--- config.mk ---
export PLATFORM = ihp-sg13g2
export DESIGN_NAME = car_sensor_driver
export DESIGN_NICKNAME = d
export VERILOG_FILES = /design/src/rtl/car_sensor_driver.sv
export SDC_FILE = /design/constraint.sdc
export NUM_CORES = 1
export LEC_CHECK = 0
export BUFFER_PORTS_ARGS = -buffer_cell sg13g2_buf_1
export CORE_UTILIZATION = 51
export CTS_CLUSTER_SIZE = 6
export DETAILED_ROUTE_END_ITERATION = 10
export GPL_ROUTABILITY_DRIVEN = 0
export PLACE_DENSITY = 0.76
export SYNTH_ARGS = -nofsm -noshare
export SYNTH_HDL_FRONTEND = slang
export SYNTH_SLANG_ARGS = --single-unit
--- constraint.sdc ---
create_clock -name clk -period 1.2 [get_ports clk]
set_input_delay 0 -clock clk [delete_from_list [all_inputs] [get_ports clk]]
set_output_delay 0 -clock clk [all_outputs]
set_load 0.03 [all_outputs]
--- src/rtl/car_sensor_driver.sv ---
// Sensor-pattern generator: emits the outer/inner (a/b) waveform of 1..31 car passes
// in one direction per accepted request, with a ready/busy handshake and a done pulse.
module car_sensor_driver #(
    parameter int unsigned HOLD_CYCLES = 2
) (
    input  logic       clk,
    input  logic       reset,
    input  logic       start,
    input  logic       dir,
    input  logic [4:0] num_cars,
    output logic       ready,
    output logic       busy,
    output logic       done,
    output logic       a,
    output logic       b,
    output logic [4:0] cars_sent
);

    localparam logic [7:0] HoldLoad = 8'(HOLD_CYCLES - 1);

    typedef enum logic [2:0] {StIdle, StPh1, StPh2, StPh3, StPh4} state_e;

    state_e     state_q, state_d;
    logic [7:0] hold_q, hold_d;
    logic       dir_q, dir_d;
    logic [4:0] num_q, num_d;
    logic [4:0] cars_q, cars_d;
    logic       zero_pend_q, zero_pend_d;
    logic       a_q, a_d, b_q, b_d;
    logic       ready_q, ready_d;
    logic       done_q, done_d;
    logic       burst_end;
    logic       phase_done;
    logic [5:0] cars_inc;

    assign phase_done = (hold_q == 8'd0);
    assign cars_inc   = {1'b0, cars_q} + 6'd1;

    always_comb begin
        state_d     = state_q;
        hold_d      = hold_q;
        dir_d       = dir_q;
        num_d       = num_q;
        cars_d      = cars_q;
        zero_pend_d = 1'b0;
        burst_end   = 1'b0;

        if (state_q != StIdle) begin
            hold_d = phase_done ? HoldLoad : hold_q - 8'd1;
        end

        unique case (state_q)
            StIdle: begin
                if (start) begin
                    cars_d = '0;
                    if (num_cars != 5'd0) begin
                        state_d = StPh1;
                        hold_d  = HoldLoad;
                        dir_d   = dir;
                        num_d   = num_cars;
                    end else begin
                        // Empty request: acknowledge one cycle later, no sensor activity.
                        zero_pend_d = 1'b1;
                    end
                end
            end
            StPh1: if (phase_done) state_d = StPh2;
            StPh2: if (phase_done) state_d = StPh3;
            StPh3: if (phase_done) state_d = StPh4;
            StPh4: begin
                if (phase_done) begin
                    cars_d = cars_inc[4:0];
                    if (cars_inc < {1'b0, num_q}) begin
                        state_d = StPh1;
                    end else begin
                        state_d   = StIdle;
                        burst_end = 1'b1;
                    end
                end
            end
            default: state_d = StIdle;
        endcase
    end

    // Outputs are registered from the next state so they change on the accepting edge.
    always_comb begin
        a_d = 1'b0;
        b_d = 1'b0;
        unique case (state_d)
            StPh1: begin
                a_d = ~dir_d;
                b_d = dir_d;
            end
            StPh2: begin
                a_d = 1'b1;
                b_d = 1'b1;
            end
            StPh3: begin
                a_d = dir_d;
                b_d = ~dir_d;
            end
            default: begin
                a_d = 1'b0;
                b_d = 1'b0;
            end
        endcase
        ready_d = (state_d == StIdle);
        done_d  = burst_end | zero_pend_q;
    end

    always_ff @(posedge clk or negedge reset) begin
        if (!reset) begin
            state_q     <= StIdle;
            hold_q      <= '0;
            dir_q       <= 1'b0;
            num_q       <= '0;
            cars_q      <= '0;
            zero_pend_q <= 1'b0;
            a_q         <= 1'b0;
            b_q         <= 1'b0;
            ready_q     <= 1'b1;
            done_q      <= 1'b0;
        end else begin
            state_q     <= state_d;
            hold_q      <= hold_d;
            dir_q       <= dir_d;
            num_q       <= num_d;
            cars_q      <= cars_d;
            zero_pend_q <= zero_pend_d;
            a_q         <= a_d;
            b_q         <= b_d;
            ready_q     <= ready_d;
            done_q      <= done_d;
        end
    end

    assign a         = a_q;
    assign b         = b_q;
    assign ready     = ready_q;
    assign busy      = ~ready_q;
    assign done      = done_q;
    assign cars_sent = cars_q;

endmodule

--- ihp-sg13g2_excerpts/config.mk ---
# Excerpt of ihp-sg13g2/config.mk
# The design's config.mk overrides what is set with ?=.
export DONT_USE_CELLS += \
sg13g2_lgcp_1 \
sg13g2_sighold \
sg13g2_slgcp_1 \
sg13g2_dfrbp_2
export MIN_ROUTING_LAYER    ?= Metal2
export MAX_ROUTING_LAYER    ?= Metal5
--- ihp-sg13g2_excerpts/tech.lef ---
# Excerpt of ihp-sg13g2/lef/sg13g2_tech.lef
LAYER Metal1
  TYPE ROUTING ;
  DIRECTION HORIZONTAL ;
  PITCH 0.42 ;
  WIDTH 0.16 ;
END Metal1
LAYER Metal2
  TYPE ROUTING ;
  DIRECTION VERTICAL ;
  PITCH 0.48 ;
  WIDTH 0.20 ;
END Metal2
LAYER Metal3
  TYPE ROUTING ;
  DIRECTION HORIZONTAL ;
  PITCH 0.42 ;
  WIDTH 0.20 ;
END Metal3
LAYER Metal4
  TYPE ROUTING ;
  DIRECTION VERTICAL ;
  PITCH 0.48 ;
  WIDTH 0.20 ;
END Metal4
LAYER Metal5
  TYPE ROUTING ;
  DIRECTION HORIZONTAL ;
  PITCH 0.42 ;
  WIDTH 0.20 ;
END Metal5
# Excerpt of ihp-sg13g2/lef/sg13g2_stdcell.lef
SITE CoreSite
  CLASS CORE ;
  SIZE 0.48 BY 3.78 ;
END CoreSite
--- ihp-sg13g2_excerpts/setRC.tcl ---
# Excerpt of ihp-sg13g2/setRC.tcl
# Resistance in kohm and capacitance in pF, per um of wire. Final timing uses extracted values instead.
set_layer_rc -layer Metal2 -resistance 2.53519E-03 -capacitance 1.69121E-04
set_layer_rc -layer Metal3 -resistance 1.54329E-03 -capacitance 1.82832E-04
set_layer_rc -layer Metal4 -resistance 6.31424E-04 -capacitance 1.66454E-04
set_layer_rc -layer Metal5 -resistance 6.84051E-04 -capacitance 8.57431E-05
set_wire_rc -signal -resistance 2.07259E-03 -capacitance 1.73072E-04
set_wire_rc -clock -resistance 2.48603E-03 -capacitance 1.44812E-04
--- ihp-sg13g2_excerpts/cells.lib ---
/* Excerpt of the cell library that the flow read, with its values unchanged. Cells: for some kinds
   of gate, the type with the most total area after synthesis (run 1). It also covers part of the
   worst setup path after layout (run 1). Some of that path's arcs have their delay table, with only
   the index points near the path's slews and loads. Where several tables fit an arc's edges, the
   slowest sets its delay; tables that set no delay on this path are left out. Everything else is
   left out. */
/* ihp-sg13g2/lib/sg13g2_stdcell_typ_1p20V_25C.lib */
library (sg13g2_stdcell_typ_1p20V_25C) {
  delay_model : table_lookup;
  capacitive_load_unit (1,pf);
  leakage_power_unit : "1pW";
  time_unit : "1ns";
  voltage_unit : "1V";
  input_threshold_pct_fall : 50;
  input_threshold_pct_rise : 50;
  nom_temperature : 25;
  nom_voltage : 1.2;
  output_threshold_pct_fall : 50;
  output_threshold_pct_rise : 50;
  slew_lower_threshold_pct_fall : 20;
  slew_lower_threshold_pct_rise : 20;
  slew_upper_threshold_pct_fall : 80;
  slew_upper_threshold_pct_rise : 80;
  operating_conditions (sg13g2_stdcell_typ_1p20V_25C) {
    process : 1;
    temperature : 25;
    voltage : 1.2;
  }
  lu_table_template (TIMING_DELAY_7x7ds1) {
    variable_1 : input_net_transition;
    variable_2 : total_output_net_capacitance;
  }
  cell (sg13g2_and2_1) {
    area : 9.072;
    pin (X) {
      direction : "output";
      function : "(A*B)";
      max_capacitance : 0.3;
      timing () {
        related_pin : "B";
        timing_sense : positive_unate;
        timing_type : combinational;
        cell_fall (TIMING_DELAY_7x7ds1) {
          index_1 ("0.0186, 0.0966, 0.174");
          index_2 ("0.001, 0.0234");
          values ( \
            "0.0614448, 0.117965", \
            "0.0973659, 0.155017", \
            "0.120862, 0.179861" \
          );
        }
      }
    }
    pin (A) {
      direction : "input";
      capacitance : 0.00254256;
    }
    pin (B) {
      direction : "input";
      capacitance : 0.00253612;
    }
  }
  cell (sg13g2_dfrbpq_1) {
    area : 48.9888;
    cell_leakage_power : 510.516;
    pin (Q) {
      direction : "output";
      function : "IQ";
      max_capacitance : 0.3;
    }
    pin (CLK) {
      direction : "input";
      capacitance : 0.00276968;
    }
    pin (D) {
      direction : "input";
      capacitance : 0.00141962;
    }
    pin (RESET_B) {
      direction : "input";
      capacitance : 0.00508666;
    }
    ff (IQ,IQN) {
      clear : "RESET_B'";
      clocked_on : "CLK";
      next_state : "D";
    }
  }
  cell (sg13g2_dfrbpq_2) {
    area : 50.8032;
    pin (Q) {
      direction : "output";
      function : "IQ";
      max_capacitance : 0.6;
      timing () {
        related_pin : "CLK";
        timing_sense : non_unate;
        timing_type : rising_edge;
        cell_fall (TIMING_DELAY_7x7ds1) {
          index_1 ("0.0186, 0.0966, 0.174");
          index_2 ("0.001, 0.0468");
          values ( \
            "0.166796, 0.229169", \
            "0.204373, 0.266674", \
            "0.229688, 0.291984" \
          );
        }
      }
    }
    pin (CLK) {
      direction : "input";
      capacitance : 0.00277906;
    }
    pin (D) {
      direction : "input";
      capacitance : 0.00142328;
    }
    pin (RESET_B) {
      direction : "input";
      capacitance : 0.00513072;
    }
    ff (IQ,IQN) {
      clear : "RESET_B'";
      clocked_on : "CLK";
      next_state : "D";
    }
  }
  cell (sg13g2_mux2_1) {
    area : 18.144;
    cell_leakage_power : 246.339;
    pin (X) {
      direction : "output";
      function : "(!S*A0)+(S*A1)";
      max_capacitance : 0.3;
    }
    pin (A0) {
      direction : "input";
      capacitance : 0.00278055;
    }
    pin (A1) {
      direction : "input";
      capacitance : 0.00288461;
    }
    pin (S) {
      direction : "input";
      capacitance : 0.00505031;
    }
  }
  cell (sg13g2_mux2_2) {
    area : 19.9584;
    pin (X) {
      direction : "output";
      function : "(!S*A0)+(S*A1)";
      max_capacitance : 0.6;
      timing () {
        related_pin : "S";
        timing_sense : positive_unate;
        timing_type : combinational;
        when : "(!A0 * A1)";
        cell_fall (TIMING_DELAY_7x7ds1) {
          index_1 ("0.0186, 0.0966, 0.174");
          index_2 ("0.001, 0.0468, 0.078");
          values ( \
            "0.129359, 0.208098, 0.245825", \
            "0.16078, 0.239513, 0.277549", \
            "0.184982, 0.264767, 0.302877" \
          );
        }
      }
    }
    pin (A0) {
      direction : "input";
      capacitance : 0.00277208;
    }
    pin (A1) {
      direction : "input";
      capacitance : 0.00287527;
    }
    pin (S) {
      direction : "input";
      capacitance : 0.00504218;
    }
  }
  cell (sg13g2_nand2_2) {
    area : 10.8864;
    pin (Y) {
      direction : "output";
      function : "!(A*B)";
      max_capacitance : 0.6;
      timing () {
        related_pin : "B";
        timing_sense : negative_unate;
        timing_type : combinational;
        cell_fall (TIMING_DELAY_7x7ds1) {
          index_1 ("0.0186, 0.0966");
          index_2 ("0.001, 0.0468");
          values ( \
            "0.0335398, 0.133185", \
            "0.0573555, 0.170153" \
          );
        }
      }
    }
    pin (A) {
      direction : "input";
      capacitance : 0.00559162;
    }
    pin (B) {
      direction : "input";
      capacitance : 0.00571313;
    }
  }
  cell (sg13g2_nand2b_1) {
    area : 9.072;
    cell_leakage_power : 128.618;
    pin (Y) {
      direction : "output";
      function : "!(!A_N*B)";
      max_capacitance : 0.3;
    }
    pin (A_N) {
      direction : "input";
      capacitance : 0.00224218;
    }
    pin (B) {
      direction : "input";
      capacitance : 0.00302537;
    }
  }
  cell (sg13g2_nor2_1) {
    area : 7.2576;
    cell_leakage_power : 82.9235;
    pin (Y) {
      direction : "output";
      function : "!(A+B)";
      max_capacitance : 0.3;
    }
    pin (A) {
      direction : "input";
      capacitance : 0.00304068;
    }
    pin (B) {
      direction : "input";
      capacitance : 0.00291906;
    }
  }
  cell (sg13g2_nor2_2) {
    area : 10.8864;
    pin (Y) {
      direction : "output";
      function : "!(A+B)";
      max_capacitance : 0.3;
      timing () {
        related_pin : "A";
        timing_sense : negative_unate;
        timing_type : combinational;
        cell_rise (TIMING_DELAY_7x7ds1) {
          index_1 ("0.0186, 0.0966");
          index_2 ("0.001, 0.0234");
          values ( \
            "0.0393946, 0.106203", \
            "0.0627281, 0.136898" \
          );
        }
      }
    }
    pin (A) {
      direction : "input";
      capacitance : 0.00580332;
    }
    pin (B) {
      direction : "input";
      capacitance : 0.00560432;
    }
  }
  cell (sg13g2_o21ai_1) {
    area : 9.072;
    cell_leakage_power : 126.64;
    pin (Y) {
      direction : "output";
      function : "!((A1+A2)*B1)";
      max_capacitance : 0.3;
    }
    pin (A1) {
      direction : "input";
      capacitance : 0.00337155;
    }
    pin (A2) {
      direction : "input";
      capacitance : 0.0033406;
    }
    pin (B1) {
      direction : "input";
      capacitance : 0.00320963;
    }
  }
  cell (sg13g2_or4_2) {
    area : 16.3296;
    pin (X) {
      direction : "output";
      function : "(A+B+C+D)";
      max_capacitance : 0.6;
      timing () {
        related_pin : "B";
        timing_sense : positive_unate;
        timing_type : combinational;
        cell_fall (TIMING_DELAY_7x7ds1) {
          index_1 ("0.0186, 0.0966");
          index_2 ("0.001, 0.0468, 0.078");
          values ( \
            "0.226724, 0.332151, 0.37738", \
            "0.253257, 0.358617, 0.40365" \
          );
        }
      }
    }
    pin (A) {
      direction : "input";
      capacitance : 0.00256792;
    }
    pin (B) {
      direction : "input";
      capacitance : 0.00249513;
    }
    pin (C) {
      direction : "input";
      capacitance : 0.0024635;
    }
    pin (D) {
      direction : "input";
      capacitance : 0.00237806;
    }
  }
}
## Cells and area after synthesis (run 1), for the excerpt's cell types

Cells by type:

| cell type | number | area of all instances (µm²) |
|---|---|---|
| dfrbpq_1 | 27 | 1,322.7 |
| o21ai_1 | 17 | 154.2 |
| nor2_1 | 16 | 116.1 |
| mux2_1 | 5 | 90.7 |
| nand2b_1 | 10 | 90.7 |
| and2_1 | 3 | 27.2 |
| mux2_2 | 1 | 20.0 |
| or4_2 | 1 | 16.3 |
| nand2_2 | 1 | 10.9 |
| nor2_2 | 1 | 10.9 |
| types not in the excerpt (19) | 70 | 649.3 |
| all cells | 152 | 2,509.1 |

## Cell delays on the worst setup path of the routed design (run 1)

Loads are pin plus wire capacitance. Wire resistance can move a delay away from a plain table lookup.

| start of the path | value |
|---|---|
| kind | reg-to-reg |
| launch clock arrival | 0.1928 ns |

Arcs:

| cell type | arc | edge in and out | wire delay to the input (ns) | input transition (ns) | load (pF) | arc delay (ns) |
|---|---|---|---|---|---|---|
| dfrbpq_2 | CLK to Q | rise to fall | 0.0000 | 0.0439 | 0.0117 | 0.1935 |
| or4_2 | B to X | fall to fall | 0.0001 | 0.0313 | 0.0157 | 0.2648 |
| nor2_2 | A to Y | fall to rise | 0.0001 | 0.0710 | 0.0179 | 0.1090 |
| nand2_2 | B to Y | rise to fall | 0.0002 | 0.0936 | 0.0056 | 0.0676 |
| mux2_2 | S to X | fall to fall | 0.0000 | 0.0400 | 0.0176 | 0.1664 |
| and2_1 | B to X | fall to fall | 0.0002 | 0.0569 | 0.0074 | 0.0953 |
| a221oi_1 | B2 to Y | fall to rise | 0.0000 | 0.0343 | 0.0042 | 0.1417 |

| end of the path | value |
|---|---|
| data arrival time | 1.2317 ns |
| data required time | 1.2488 ns |
| path slack | 0.0171 ns |

==> results of run 1 <==
-- placed cells by master, fill, tap and decap left out, types with 3 or more instances in the layout --
master and count:
sg13g2_a21oi_1 8, sg13g2_a221oi_1 3, sg13g2_a22oi_1 7, sg13g2_and2_1 3
sg13g2_buf_1 39, sg13g2_buf_2 3, sg13g2_buf_4 5, sg13g2_dfrbpq_1 22
sg13g2_dfrbpq_2 5, sg13g2_inv_1 15, sg13g2_mux2_1 5, sg13g2_nand2_1 10
sg13g2_nand2b_1 9, sg13g2_nand3_1 5, sg13g2_nor2_1 15, sg13g2_nor2b_1 3
sg13g2_nor3_1 3, sg13g2_o21ai_1 17
-- per-layer routing --
layer / wire (um) / vias to the layer above / GRT usage [%]
Metal4: 208 / 0 / 0.0894
Metal1: - / 648 / -
Metal2: 2280 / 540 / 15.5
Metal5: 0 / - / 0
Metal3: 1750 / 47 / 8.31
-- metrics by stage --
stage	total power [mW]	setup WS (ns)	util [%]	hold slack [ns]	setup TNS [ns]
floorplan	1.17	0.0265	-	0.0956	0
global placement	1.19	0.0521	58.5	0.169	0
detailed placement	1.19	0.00271	58.5	0.178	0
CTS	1.52	0.00265	60.8	0.00267	0
global route	1.56	-0.0546	62.0	0.00557	-0.181
finish	1.51	0.0171	62.0	0.00985	0
-- cells by family (layout without fill, tap and decap cells) --
kind of cell,after synthesis,after routing,synth area share (%)
muxes,6,6,4.41
xor gates and xnor gates,2,2,1.16
and+or+nand+nor,64,64,23.1
DFF,27,27,52.7
buffers and inverters,16,64,3.76
AOI/OAI and AO/OA,37,37,14.8
-- how the worst min path moves through the flow --
stage / to / slack (ns) / depth (start not counted)
2_1_floorplan: a / 0.1 / 0
3_3_place_gp: num_q[3] / 0.17 / 3
3_5_place_dp: num_q[3] / 0.18 / 3
4_1_cts: num_q[4] / 0.003 / 2
5_1_grt: num_q[1] / 0.006 / 2
6_report: num_q[2] / 0.01 / 2
-- cell type report --
cell class | instances | area, sq um | area share, %
flip-flops and latches | 27 | 1330 | 45.3
multi-input cells | 109 | 1110 | 37.7
repair buffers | 44 | 343 | 11.7
inverters | 14 | 76.2 | 2.59
clock buffers | 5 | 72.6 | 2.47
clock inverters | 1 | 5.44 | 0.185
-- power breakdown --
group | total, mW | switching, mW | internal (mW)
Combinational | 0.0267 | 0.0159 | 0.0108
Sequential | 1.16 | 0 | 1.16
Clock | 0.327 | 0.171 | 0.156
-- flip-flops by register name, summed over array words and instances, names as in the netlist --
signal,flops
hold_q,8
cars_sent,5
num_q,5
state_q,3
a,1
b,1
dir_q,1
done,1
ready,1
zero_pend_q,1
-- synth_stat cells, types with 2 or more instances --
cell type	number	area, sq um
sg13g2_dfrbpq_1	27	1320
sg13g2_o21ai_1	17	154
sg13g2_nor2_1	16	116
sg13g2_inv_1	14	76.2
sg13g2_nand2_1	10	72.6
sg13g2_nand2b_1	10	90.7
sg13g2_a21oi_1	8	72.6
sg13g2_a22oi_1	7	75.9
sg13g2_mux2_1	5	90.7
sg13g2_nand3_1	5	45.4
sg13g2_nor3_1	4	36.3
sg13g2_a221oi_1	3	43.5
sg13g2_and2_1	3	27.2
sg13g2_nor2b_1	3	27.2
sg13g2_a21o_1	2	25.4
sg13g2_buf_2	2	18.1
sg13g2_nand3b_1	2	25.4
sg13g2_or4_1	2	29.0
sg13g2_xor2_1	2	29.0
-- what timing repair did --
action | 4_1_cts | 5_1_grt
gates resized for setup | 0 | 9
hold buffers | 1 | 1
pin swaps | 1 | 6
endpoints found under the hold margin | 1 | 1
setup buffers | 2 | 2
endpoints found under the setup margin | 2 | 12
-- worst max-delay path: cells and delay by family, from the launching register on --
family | cells | cell delay, ns
mux | 1 | 0.17
simple gates | 4 | 0.54
compound gates | 1 | 0.14
flops | 1 | 0.19
==> run_summary.xml, run 1 <==
<?xml version="1.0" encoding="UTF-8"?>
<metrics>
  <group name="synthesis">
    <metric name="postSynthRegisterBits" unit="">27</metric>
    <metric name="synth_warnings" unit="">1</metric>
    <metric name="synthesis.nets" unit="">161</metric>
    <metric name="yosysSeqAreaShare" unit="%">52.7</metric>
    <metric name="avgSynthCellArea" unit="sq um">16.5</metric>
    <metric name="netlist_instances" unit="">152</metric>
    <metric name="syn-cell-area" unit="sq mm">0.00251</metric>
    <metric name="synth_cell_types" unit="">29</metric>
    <metric name="synthFlopType" unit="">sg13g2_dfrbpq_1</metric>
  </group>
  <group name="grt">
    <metric name="vias_in_the_first_global_route" unit="">1210</metric>
    <metric name="global_route.overflow_total" unit="">0</metric>
    <metric name="grt_first_pass_wirelength" unit="um">6990</metric>
    <metric name="grt_max_degree" unit="">9</metric>
    <metric name="antenna_found_initial" unit="">0</metric>
    <metric name="global_routing_usage_summed_across_all_routing_layers" unit="%">5.75</metric>
  </group>
  <group name="clock_network">
    <metric name="path_clk_slew" unit="ns">0.04</metric>
    <metric name="cts-buffers-inserted" unit="">5</metric>
    <metric name="cts_tree" unit="">done</metric>
    <metric name="ctsRootBufferMaster" unit="">sg13g2_buf_4</metric>
    <metric name="clock_sink_count" unit="">27</metric>
    <metric name="cts.path.max_buffers" unit="">2</metric>
    <metric name="worstSkewPairLatency" unit="ns">0.19</metric>
    <metric name="htree_levels" unit="">2</metric>
  </group>
  <group name="cells_and_area">
    <metric name="final_cells" unit="">200</metric>
    <metric name="layout-drive-gt1-share" unit="%">11.0</metric>
    <metric name="areaGrowthSynthToFinish" unit="%">17.1</metric>
    <metric name="layout.nets" unit="">210</metric>
    <metric name="num_antenna_cells" unit="">0</metric>
    <metric name="post_layout_instance_area" unit="sq mm">0.00294</metric>
    <metric name="filler_cell_count" unit="">242</metric>
  </group>
  <group name="floorplan">
    <metric name="floorplan.core_area" unit="sq mm">0.00474</metric>
    <metric name="die_area" unit="sq mm">0.0111</metric>
    <metric name="well_tap_count" unit="">0</metric>
    <metric name="num_io_pins" unit="">19</metric>
    <metric name="die_h" unit="um">105</metric>
    <metric name="rows" unit="">18</metric>
    <metric name="die_w" unit="um">105</metric>
    <metric name="floorplan.initialDensity" unit="%">53.0</metric>
  </group>
  <group name="detailed_routing">
    <metric name="ant_nets" unit="">0</metric>
    <metric name="vias" unit="">1235</metric>
    <metric name="drcViolationCount" unit="">0</metric>
    <metric name="initialDrtViolationCount" unit="">74</metric>
    <metric name="post_drt_wl_per_cell" unit="um">21.2</metric>
    <metric name="route.final.wire_length" unit="um">4240</metric>
    <metric name="vias_per_cell" unit="">6.18</metric>
    <metric name="drt_pass1_iterations" unit="">4</metric>
  </group>
  <group name="placement">
    <metric name="dpl-instance-area" unit="sq mm">0.00277</metric>
    <metric name="placed_cells_incl_taps" unit="">188</metric>
    <metric name="placement.io_buffers" unit="">18</metric>
    <metric name="half_perimeter_wire_length_after_placement" unit="um">3410</metric>
  </group>
  <group name="sta">
    <metric name="final.period_utilization" unit="%">98.6</metric>
    <metric name="period_minus_slack" unit="ns">1.18</metric>
    <metric name="finClkSkew" unit="ns">0.00328</metric>
    <metric name="final_hold_viol_count" unit="">0</metric>
    <metric name="maxSlewHeadroom" unit="%">87.5</metric>
    <metric name="setup_violations" unit="">0</metric>
    <metric name="fanout_violations" unit="">0</metric>
    <metric name="slew_at_the_pin_with_the_worst_max_slew_slack" unit="ns">0.313</metric>
    <metric name="setup_repair_after_global_routing_missed_its_margin" unit="">true</metric>
    <metric name="top_achievable_clock_speed" unit="MHz">845</metric>
    <metric name="final_number_of_max_transition_violations" unit="">0</metric>
  </group>
  <group name="critical_path">
    <metric name="critPathRequiredTime" unit="ns">1.25</metric>
    <metric name="timing_worst_setup_path_type" unit="">reg -&gt; reg</metric>
    <metric name="r2r-end" unit="">a</metric>
    <metric name="timing.critical_path.from_type" unit="">flip-flop</metric>
    <metric name="crit-reg2reg-launch" unit="">hold_q[0]</metric>
    <metric name="reg2regPathDepth" unit="">6</metric>
    <metric name="critPathArrivalTime" unit="ns">1.23</metric>
    <metric name="cell_with_the_biggest_individual_delay_on_the_critical_path" unit="">sg13g2_or4_2</metric>
    <metric name="r2r_slack" unit="ns">0.02</metric>
    <metric name="path_cells" unit="">or4_2 &gt; nor2_2 &gt; nand2_2 &gt; mux2_2 &gt; and2_1 &gt; a221oi_1</metric>
    <metric name="critPathMaxFanout" unit="">5</metric>
    <metric name="worst_setup_path_end_kind" unit="">flip-flop</metric>
    <metric name="setup.worst_path.end" unit="">a</metric>
    <metric name="slowest_delay" unit="ns">0.26</metric>
    <metric name="startpoint" unit="">hold_q[0]</metric>
  </group>
  <group name="power_and_ir_drop">
    <metric name="standby_leakage_power" unit="nW">129</metric>
    <metric name="peakVddDrop" unit="V">0.00677</metric>
    <metric name="power-per-cell-area" unit="mW/mm^2">515</metric>
  </group>
  <group name="min_path">
    <metric name="worstHoldStart" unit="">num_cars[2]</metric>
    <metric name="worstHoldPathType" unit="">in -&gt; reg</metric>
  </group>
  <group name="outcome">
    <metric name="outcome" unit="">complete, no violations</metric>
  </group>
  <group name="flow_run">
    <metric name="cap_violations" unit="">0</metric>
  </group>
</metrics>
Note: power is estimated with default switching activity, not from simulation.
==> inputs of run 2 (changes only) <==
--- a/config.mk
+++ b/config.mk
@@ -6,11 +6,11 @@
 export NUM_CORES = 1
 export LEC_CHECK = 0
 export BUFFER_PORTS_ARGS = -buffer_cell sg13g2_buf_1
-export CORE_UTILIZATION = 51
+export CORE_UTILIZATION = 57
 export CTS_CLUSTER_SIZE = 6
 export DETAILED_ROUTE_END_ITERATION = 10
 export GPL_ROUTABILITY_DRIVEN = 0
-export PLACE_DENSITY = 0.76
+export PLACE_DENSITY = 0.81
 export SYNTH_ARGS = -nofsm -noshare
 export SYNTH_HDL_FRONTEND = slang
 export SYNTH_SLANG_ARGS = --single-unit
==> constraint.sdc (replaced) <==
create_clock -name clk -period 1.1 [get_ports clk]
set_input_delay 0 -clock clk [delete_from_list [all_inputs] [get_ports clk]]
set_output_delay 0 -clock clk [all_outputs]
set_load 0.03 [all_outputs]
==> run_summary.xml, run 2 (synthesized netlist as in run 1, its figures left out) <==
<?xml version="1.0" encoding="UTF-8"?>
<metrics>
  <group name="outcome">
    <metric name="outcome" unit="">finished, violations left</metric>
    <metric name="failed_checks" unit="">setup timing</metric>
  </group>
  <group name="placement">
    <metric name="half_perimeter_wire_length_after_placement" unit="um">3560</metric>
    <metric name="placement.io_buffers" unit="">18</metric>
    <metric name="place_worst_setup_slack" unit="ns">-0.0291</metric>
  </group>
  <group name="critical_path">
    <metric name="slowest_delay" unit="ns">0.26</metric>
    <metric name="worst_setup_path_end_kind" unit="">flip-flop</metric>
    <metric name="critPathArrivalTime" unit="ns">1.26</metric>
    <metric name="r2r_slack" unit="ns">-0.09</metric>
    <metric name="path_cells" unit="">or4_2 &gt; or2_2 &gt; nand3b_1 &gt; nand3_1 &gt; and2_1 &gt; a221oi_1</metric>
    <metric name="crit-reg2reg-launch" unit="">hold_q[3]</metric>
    <metric name="critPathRequiredTime" unit="ns">1.17</metric>
    <metric name="timing.critical_path.from_type" unit="">flip-flop</metric>
    <metric name="r2r-end" unit="">b</metric>
    <metric name="timing_worst_setup_path_type" unit="">reg -&gt; reg</metric>
    <metric name="reg2regPathDepth" unit="">6</metric>
    <metric name="cell_with_the_biggest_individual_delay_on_the_critical_path" unit="">sg13g2_or4_2</metric>
    <metric name="critPathMaxFanout" unit="">4</metric>
  </group>
  <group name="detailed_routing">
    <metric name="ant_nets" unit="">0</metric>
    <metric name="drt_pass1_iterations" unit="">4</metric>
    <metric name="route.final.wire_length" unit="um">4820</metric>
    <metric name="metal3WireLength" unit="um">1770</metric>
    <metric name="metal2_routed_wirelength_after_detailed_routing" unit="um">2620</metric>
    <metric name="vias" unit="">1351</metric>
    <metric name="metal4WireLength" unit="um">432</metric>
    <metric name="post_drt_wl_per_cell" unit="um">21.8</metric>
    <metric name="routed.top_layer" unit="">Metal4</metric>
    <metric name="initialDrtViolationCount" unit="">126</metric>
    <metric name="drcViolationCount" unit="">0</metric>
    <metric name="vias_per_cell" unit="">6.11</metric>
  </group>
  <group name="power_and_ir_drop">
    <metric name="power-per-cell-area" unit="mW/mm^2">512</metric>
    <metric name="totalPowerFinal" unit="mW">1.60</metric>
    <metric name="standby_leakage_power" unit="nW">88.4</metric>
    <metric name="peakVddDrop" unit="V">0.00638</metric>
  </group>
  <group name="floorplan">
    <metric name="rows" unit="">17</metric>
    <metric name="die_w" unit="um">101</metric>
    <metric name="well_tap_count" unit="">0</metric>
    <metric name="floorplan.core_area" unit="sq mm">0.00423</metric>
    <metric name="die_h" unit="um">101</metric>
    <metric name="die_area" unit="sq mm">0.0103</metric>
    <metric name="num_io_pins" unit="">19</metric>
    <metric name="floorplan.initialDensity" unit="%">59.4</metric>
  </group>
  <group name="sta">
    <metric name="setup_violations" unit="">6</metric>
    <metric name="slew_at_the_pin_with_the_worst_max_slew_slack" unit="ns">0.227</metric>
    <metric name="setup_repair_after_global_routing_missed_its_margin" unit="">true</metric>
    <metric name="fanout_violations" unit="">0</metric>
    <metric name="finClkSkew" unit="ns">0.0195</metric>
    <metric name="maxSlewHeadroom" unit="%">90.9</metric>
    <metric name="final_hold_viol_count" unit="">0</metric>
    <metric name="final_critical_path_setup_slack" unit="ns">-0.0907</metric>
    <metric name="period_minus_slack" unit="ns">1.19</metric>
    <metric name="final_number_of_max_transition_violations" unit="">0</metric>
    <metric name="top_achievable_clock_speed" unit="MHz">840</metric>
    <metric name="final.period_utilization" unit="%">108</metric>
  </group>
  <group name="min_path">
    <metric name="hold-path-endpoint" unit="">dir_q</metric>
    <metric name="min_path_cells" unit="">2</metric>
    <metric name="worstHoldStart" unit="">dir</metric>
    <metric name="worstHoldPathType" unit="">in -&gt; reg</metric>
  </group>
  <group name="cells_and_area">
    <metric name="layout.cells.most_common_list" unit="">56 x sg13g2_buf_1, 19 x sg13g2_dfrbpq_1, 17 x sg13g2_o21ai_1</metric>
    <metric name="max_flop_register" unit="">hold_q</metric>
    <metric name="max_reg_flops" unit="">8</metric>
    <metric name="num_antenna_cells" unit="">0</metric>
    <metric name="layout.nets" unit="">229</metric>
    <metric name="layout.cells.most_common" unit="">sg13g2_buf_1</metric>
    <metric name="areaGrowthSynthToFinish" unit="%">24.5</metric>
    <metric name="layout-drive-gt1-share" unit="%">14.9</metric>
  </group>
  <group name="clock_network">
    <metric name="htree_levels" unit="">2</metric>
    <metric name="cts-buffers-inserted" unit="">5</metric>
    <metric name="cts_tree" unit="">done</metric>
    <metric name="clock_sink_count" unit="">27</metric>
    <metric name="cts.path.max_buffers" unit="">2</metric>
    <metric name="worstSkewPairLatency" unit="ns">0.21</metric>
    <metric name="path_clk_slew" unit="ns">0.08</metric>
    <metric name="ctsRootBufferMaster" unit="">sg13g2_buf_2</metric>
  </group>
  <group name="grt">
    <metric name="global_routing_usage_summed_across_all_routing_layers" unit="%">6.53</metric>
    <metric name="antenna_found_initial" unit="">0</metric>
    <metric name="global_route.overflow_total" unit="">0</metric>
    <metric name="vias_in_the_first_global_route" unit="">1246</metric>
    <metric name="grt_max_degree" unit="">9</metric>
    <metric name="grt_first_pass_wirelength" unit="um">7470</metric>
  </group>
  <group name="flow_run">
    <metric name="cap_violations" unit="">0</metric>
  </group>
</metrics>
## run 2: worst max path at each step
stage	from	end
floorplan	hold_q[3]	cars_sent[3]
global placement	hold_q[3]	b
detailed placement	hold_q[3]	b
CTS	hold_q[3]	cars_sent[4]
global route	hold_q[3]	a
finish	hold_q[3]	b
## run 2: power breakdown
part	total, mW	internal [mW]	switching (mW)
Clock	0.313	0.114	0.199
Combinational	0.0354	0.0166	0.0187
Sequential	1.25	1.25	0
Total	1.60	1.38	0.218
## run 2: area by class of cell
type / instances / area [sq um]
inverter: 14 / 76.2
timing repair buffer: 63 / 510
fill: 184 / 1100
multi-input combinational: 109 / 1140
sequential: 27 / 1340
clock inverter: 1 / 5.44
clock buffer: 7 / 59.9
## run 2: metal layers
metal   vias up  global-route usage, %
Metal1      693                      -
Metal2      587                   18.3
Metal3       71                   8.74
Metal4        0                  0.567
Metal5        -                      0
## run 2: repair_timing
| item | 4_1_cts | 5_1_grt |
|---|---|---|
| setup buffers | 2 | 7 |
| endpoints found under the hold margin | 4 | 1 |
| pin swaps | 4 | 10 |
| endpoints found under the setup margin | 6 | 16 |
| gates resized for setup | 3 | 15 |
| hold buffers | 4 | 1 |
## run 2: critical path, delay by kind of cell, from the launching register on
| family | cells | cell delay, ns |
|---|---|---|
| flops | 1 | 0.20 |
| compound gates | 1 | 0.14 |
| simple gates | 5 | 0.72 |
## run 2: through the flow
stage	utilization, %	instances	hold WS [ns]	cell area, sq um	setup TNS (ns)
floorplan	-	152	0.0956	2530	-0.135
detailed placement	67.7	200	0.177	2860	-0.0669
finish	73.9	221	0.0443	3120	-0.340
global route	73.9	221	0.0262	3120	-1.25
global placement	67.7	200	0.178	2860	0
CTS	71.3	214	0.00131	3010	-0.141
==> inputs of run 3 (changes only) <==
==> config.mk (replaced) <==
export PLATFORM = ihp-sg13g2
export DESIGN_NAME = car_sensor_driver
export DESIGN_NICKNAME = d
export VERILOG_FILES = /design/src/rtl/car_sensor_driver.sv
export SDC_FILE = /design/constraint.sdc
export NUM_CORES = 1
export LEC_CHECK = 0
export CORE_UTILIZATION = 61
export CTS_CLUSTER_SIZE = 6
export DETAILED_ROUTE_END_ITERATION = 10
export DONT_BUFFER_PORTS = 1
export GPL_ROUTABILITY_DRIVEN = 0
export PLACE_DENSITY = 0.8
export SYNTH_ARGS = -nofsm -noshare
export SYNTH_HDL_FRONTEND = slang
export SYNTH_SLANG_ARGS = --single-unit
==> run_summary.xml, run 3 (synthesized netlist as in run 1, its figures left out) <==
<?xml version="1.0" encoding="UTF-8"?>
<metrics>
  <group name="outcome">
    <metric name="outcome" unit="">finished, violations left</metric>
    <metric name="failed_checks" unit="">setup timing</metric>
  </group>
  <group name="cells_and_area">
    <metric name="max_reg_flops" unit="">8</metric>
    <metric name="final_cells" unit="">211</metric>
    <metric name="num_antenna_cells" unit="">0</metric>
    <metric name="layout.nets" unit="">219</metric>
    <metric name="layout-drive-gt1-share" unit="%">18.0</metric>
    <metric name="layout.cells.most_common_list" unit="">36 x sg13g2_buf_1, 22 x sg13g2_dfrbpq_1, 17 x sg13g2_o21ai_1</metric>
    <metric name="max_flop_register" unit="">hold_q</metric>
    <metric name="areaGrowthSynthToFinish" unit="%">24.7</metric>
    <metric name="filler_cell_count" unit="">140</metric>
    <metric name="layout.cells.most_common" unit="">sg13g2_buf_1</metric>
  </group>
  <group name="sta">
    <metric name="setup_violations" unit="">5</metric>
    <metric name="whs" unit="ns">0.0770</metric>
    <metric name="final.period_utilization" unit="%">109</metric>
    <metric name="period_minus_slack" unit="ns">1.20</metric>
    <metric name="finClkSkew" unit="ns">0.0179</metric>
    <metric name="slew_at_the_pin_with_the_worst_max_slew_slack" unit="ns">0.251</metric>
    <metric name="final_critical_path_setup_slack" unit="ns">-0.102</metric>
    <metric name="setup_repair_after_global_routing_missed_its_margin" unit="">true</metric>
    <metric name="fanout_violations" unit="">0</metric>
    <metric name="final_hold_viol_count" unit="">0</metric>
    <metric name="top_achievable_clock_speed" unit="MHz">832</metric>
    <metric name="final_number_of_max_transition_violations" unit="">0</metric>
    <metric name="maxSlewHeadroom" unit="%">90.0</metric>
  </group>
  <group name="placement">
    <metric name="half_perimeter_wire_length_after_placement" unit="um">3300</metric>
    <metric name="placement.io_buffers" unit="">0</metric>
    <metric name="placed_cells_incl_taps" unit="">181</metric>
    <metric name="place_worst_setup_slack" unit="ns">-0.0475</metric>
  </group>
  <group name="power_and_ir_drop">
    <metric name="power-per-cell-area" unit="mW/mm^2">513</metric>
    <metric name="totalPowerFinal" unit="mW">1.61</metric>
    <metric name="peakVddDrop" unit="V">0.00434</metric>
    <metric name="standby_leakage_power" unit="nW">71.3</metric>
  </group>
  <group name="grt">
    <metric name="global_routing_usage_summed_across_all_routing_layers" unit="%">7.06</metric>
    <metric name="grt_max_degree" unit="">28</metric>
    <metric name="globalRoutemetal3Util" unit="%">9.89</metric>
    <metric name="grt.metal2_usage" unit="%">19.6</metric>
    <metric name="global_routing_usage_on_metal4" unit="%">0</metric>
    <metric name="grt_first_pass_wirelength" unit="um">7290</metric>
    <metric name="grt_most_used_layer" unit="">Metal2</metric>
    <metric name="vias_in_the_first_global_route" unit="">1169</metric>
    <metric name="global_route.overflow_total" unit="">0</metric>
    <metric name="antenna_found_initial" unit="">0</metric>
  </group>
  <group name="min_path">
    <metric name="worstHoldStart" unit="">start</metric>
    <metric name="worstHoldPathType" unit="">in -&gt; reg</metric>
  </group>
  <group name="critical_path">
    <metric name="timing_worst_setup_path_type" unit="">reg -&gt; reg</metric>
    <metric name="r2r_slack" unit="ns">-0.10</metric>
    <metric name="startpoint" unit="">hold_q[3]</metric>
    <metric name="critPathRequiredTime" unit="ns">1.17</metric>
    <metric name="worst_setup_path_end_kind" unit="">flip-flop</metric>
    <metric name="crit-reg2reg-launch" unit="">hold_q[3]</metric>
    <metric name="critPathMaxFanout" unit="">4</metric>
    <metric name="critPathArrivalTime" unit="ns">1.28</metric>
    <metric name="timing.critical_path.from_type" unit="">flip-flop</metric>
  </group>
  <group name="detailed_routing">
    <metric name="post_drt_wl_per_cell" unit="um">23.4</metric>
    <metric name="route.final.wire_length" unit="um">4930</metric>
    <metric name="vias_per_cell" unit="">6.19</metric>
    <metric name="vias" unit="">1306</metric>
    <metric name="initialDrtViolationCount" unit="">123</metric>
    <metric name="ant_nets" unit="">0</metric>
    <metric name="drcViolationCount" unit="">0</metric>
    <metric name="drt_pass1_iterations" unit="">4</metric>
  </group>
  <group name="clock_network">
    <metric name="clock_sink_count" unit="">27</metric>
    <metric name="ctsRootBufferMaster" unit="">sg13g2_buf_2</metric>
    <metric name="cts.path.max_buffers" unit="">2</metric>
    <metric name="cts_tree" unit="">done</metric>
    <metric name="worstSkewPairLatency" unit="ns">0.21</metric>
    <metric name="path_clk_slew" unit="ns">0.08</metric>
    <metric name="cts-buffers-inserted" unit="">5</metric>
    <metric name="htree_levels" unit="">2</metric>
  </group>
  <group name="floorplan">
    <metric name="well_tap_count" unit="">0</metric>
    <metric name="die_area" unit="sq mm">0.00983</metric>
    <metric name="die_h" unit="um">99.1</metric>
    <metric name="num_io_pins" unit="">19</metric>
    <metric name="floorplan.initialDensity" unit="%">65.0</metric>
    <metric name="rows" unit="">16</metric>
    <metric name="die_w" unit="um">99.1</metric>
    <metric name="floorplan.core_area" unit="sq mm">0.00386</metric>
  </group>
  <group name="flow_run">
    <metric name="cap_violations" unit="">0</metric>
  </group>
</metrics>
run 3: worst paths after layout:
kind,cells past startpoint,to
setup reg to reg,6,a
hold / removal,2,hold_q[0]
hold reg to reg,2,done
min in group asynchronous,2,num_q[4]
max in group asynchronous,3,num_q[3]
setup / recovery,6,a
run 3: area by class of cell:
cell class	count	area, sq um	area share, %
Sequential cell	27	1330	42.6
Multi-Input combinational cell	109	1140	36.5
Timing Repair Buffer	53	512	16.4
Inverter	14	76.2	2.44
Clock buffer	7	59.9	1.91
Clock inverter	1	5.44	0.174
run 3: where the power goes:
group	internal [mW]	switching [mW]
logic	0.0210	0.0174
registers	1.25	0
clock network	0.114	0.201
run 3: metrics by stage:
step	TNS [ns]	util, %	instance area [sq um]
2_1_floorplan	-0.135	-	2530
3_3_place_gp	-0.000182	70.6	2730
3_5_place_dp	-0.137	70.6	2730
4_1_cts	-0.253	76.9	2970
5_1_grt	-1.13	81.0	3130
6_report	-0.342	81.0	3130
run 3: routing by layer:
| layer | wire [um] | vias to the layer above |
|---|---|---|
| Metal1 | - | 665 |
| Metal2 | 2700 | 583 |
| Metal3 | 1960 | 58 |
| Metal5 | 0 | - |
| Metal4 | 268 | 0 |
run 3: critical path, stage by stage, from the launching register on:
cell and delay (ns):
sg13g2_dfrbpq_2 0.20, sg13g2_or4_2 0.26, sg13g2_or2_2 0.16, sg13g2_nand3b_1 0.05
sg13g2_nand3_1 0.13, sg13g2_and2_2 0.14, sg13g2_a221oi_1 0.13
run 3: repair_timing:
action | in CTS | in global routing
pin swaps | 4 | 10
endpoints found under the setup margin | 8 | 19
endpoints found under the hold margin | 35 | 1
hold buffers | 9 | 1
setup buffers | 3 | 7
resized for setup | 3 | 20
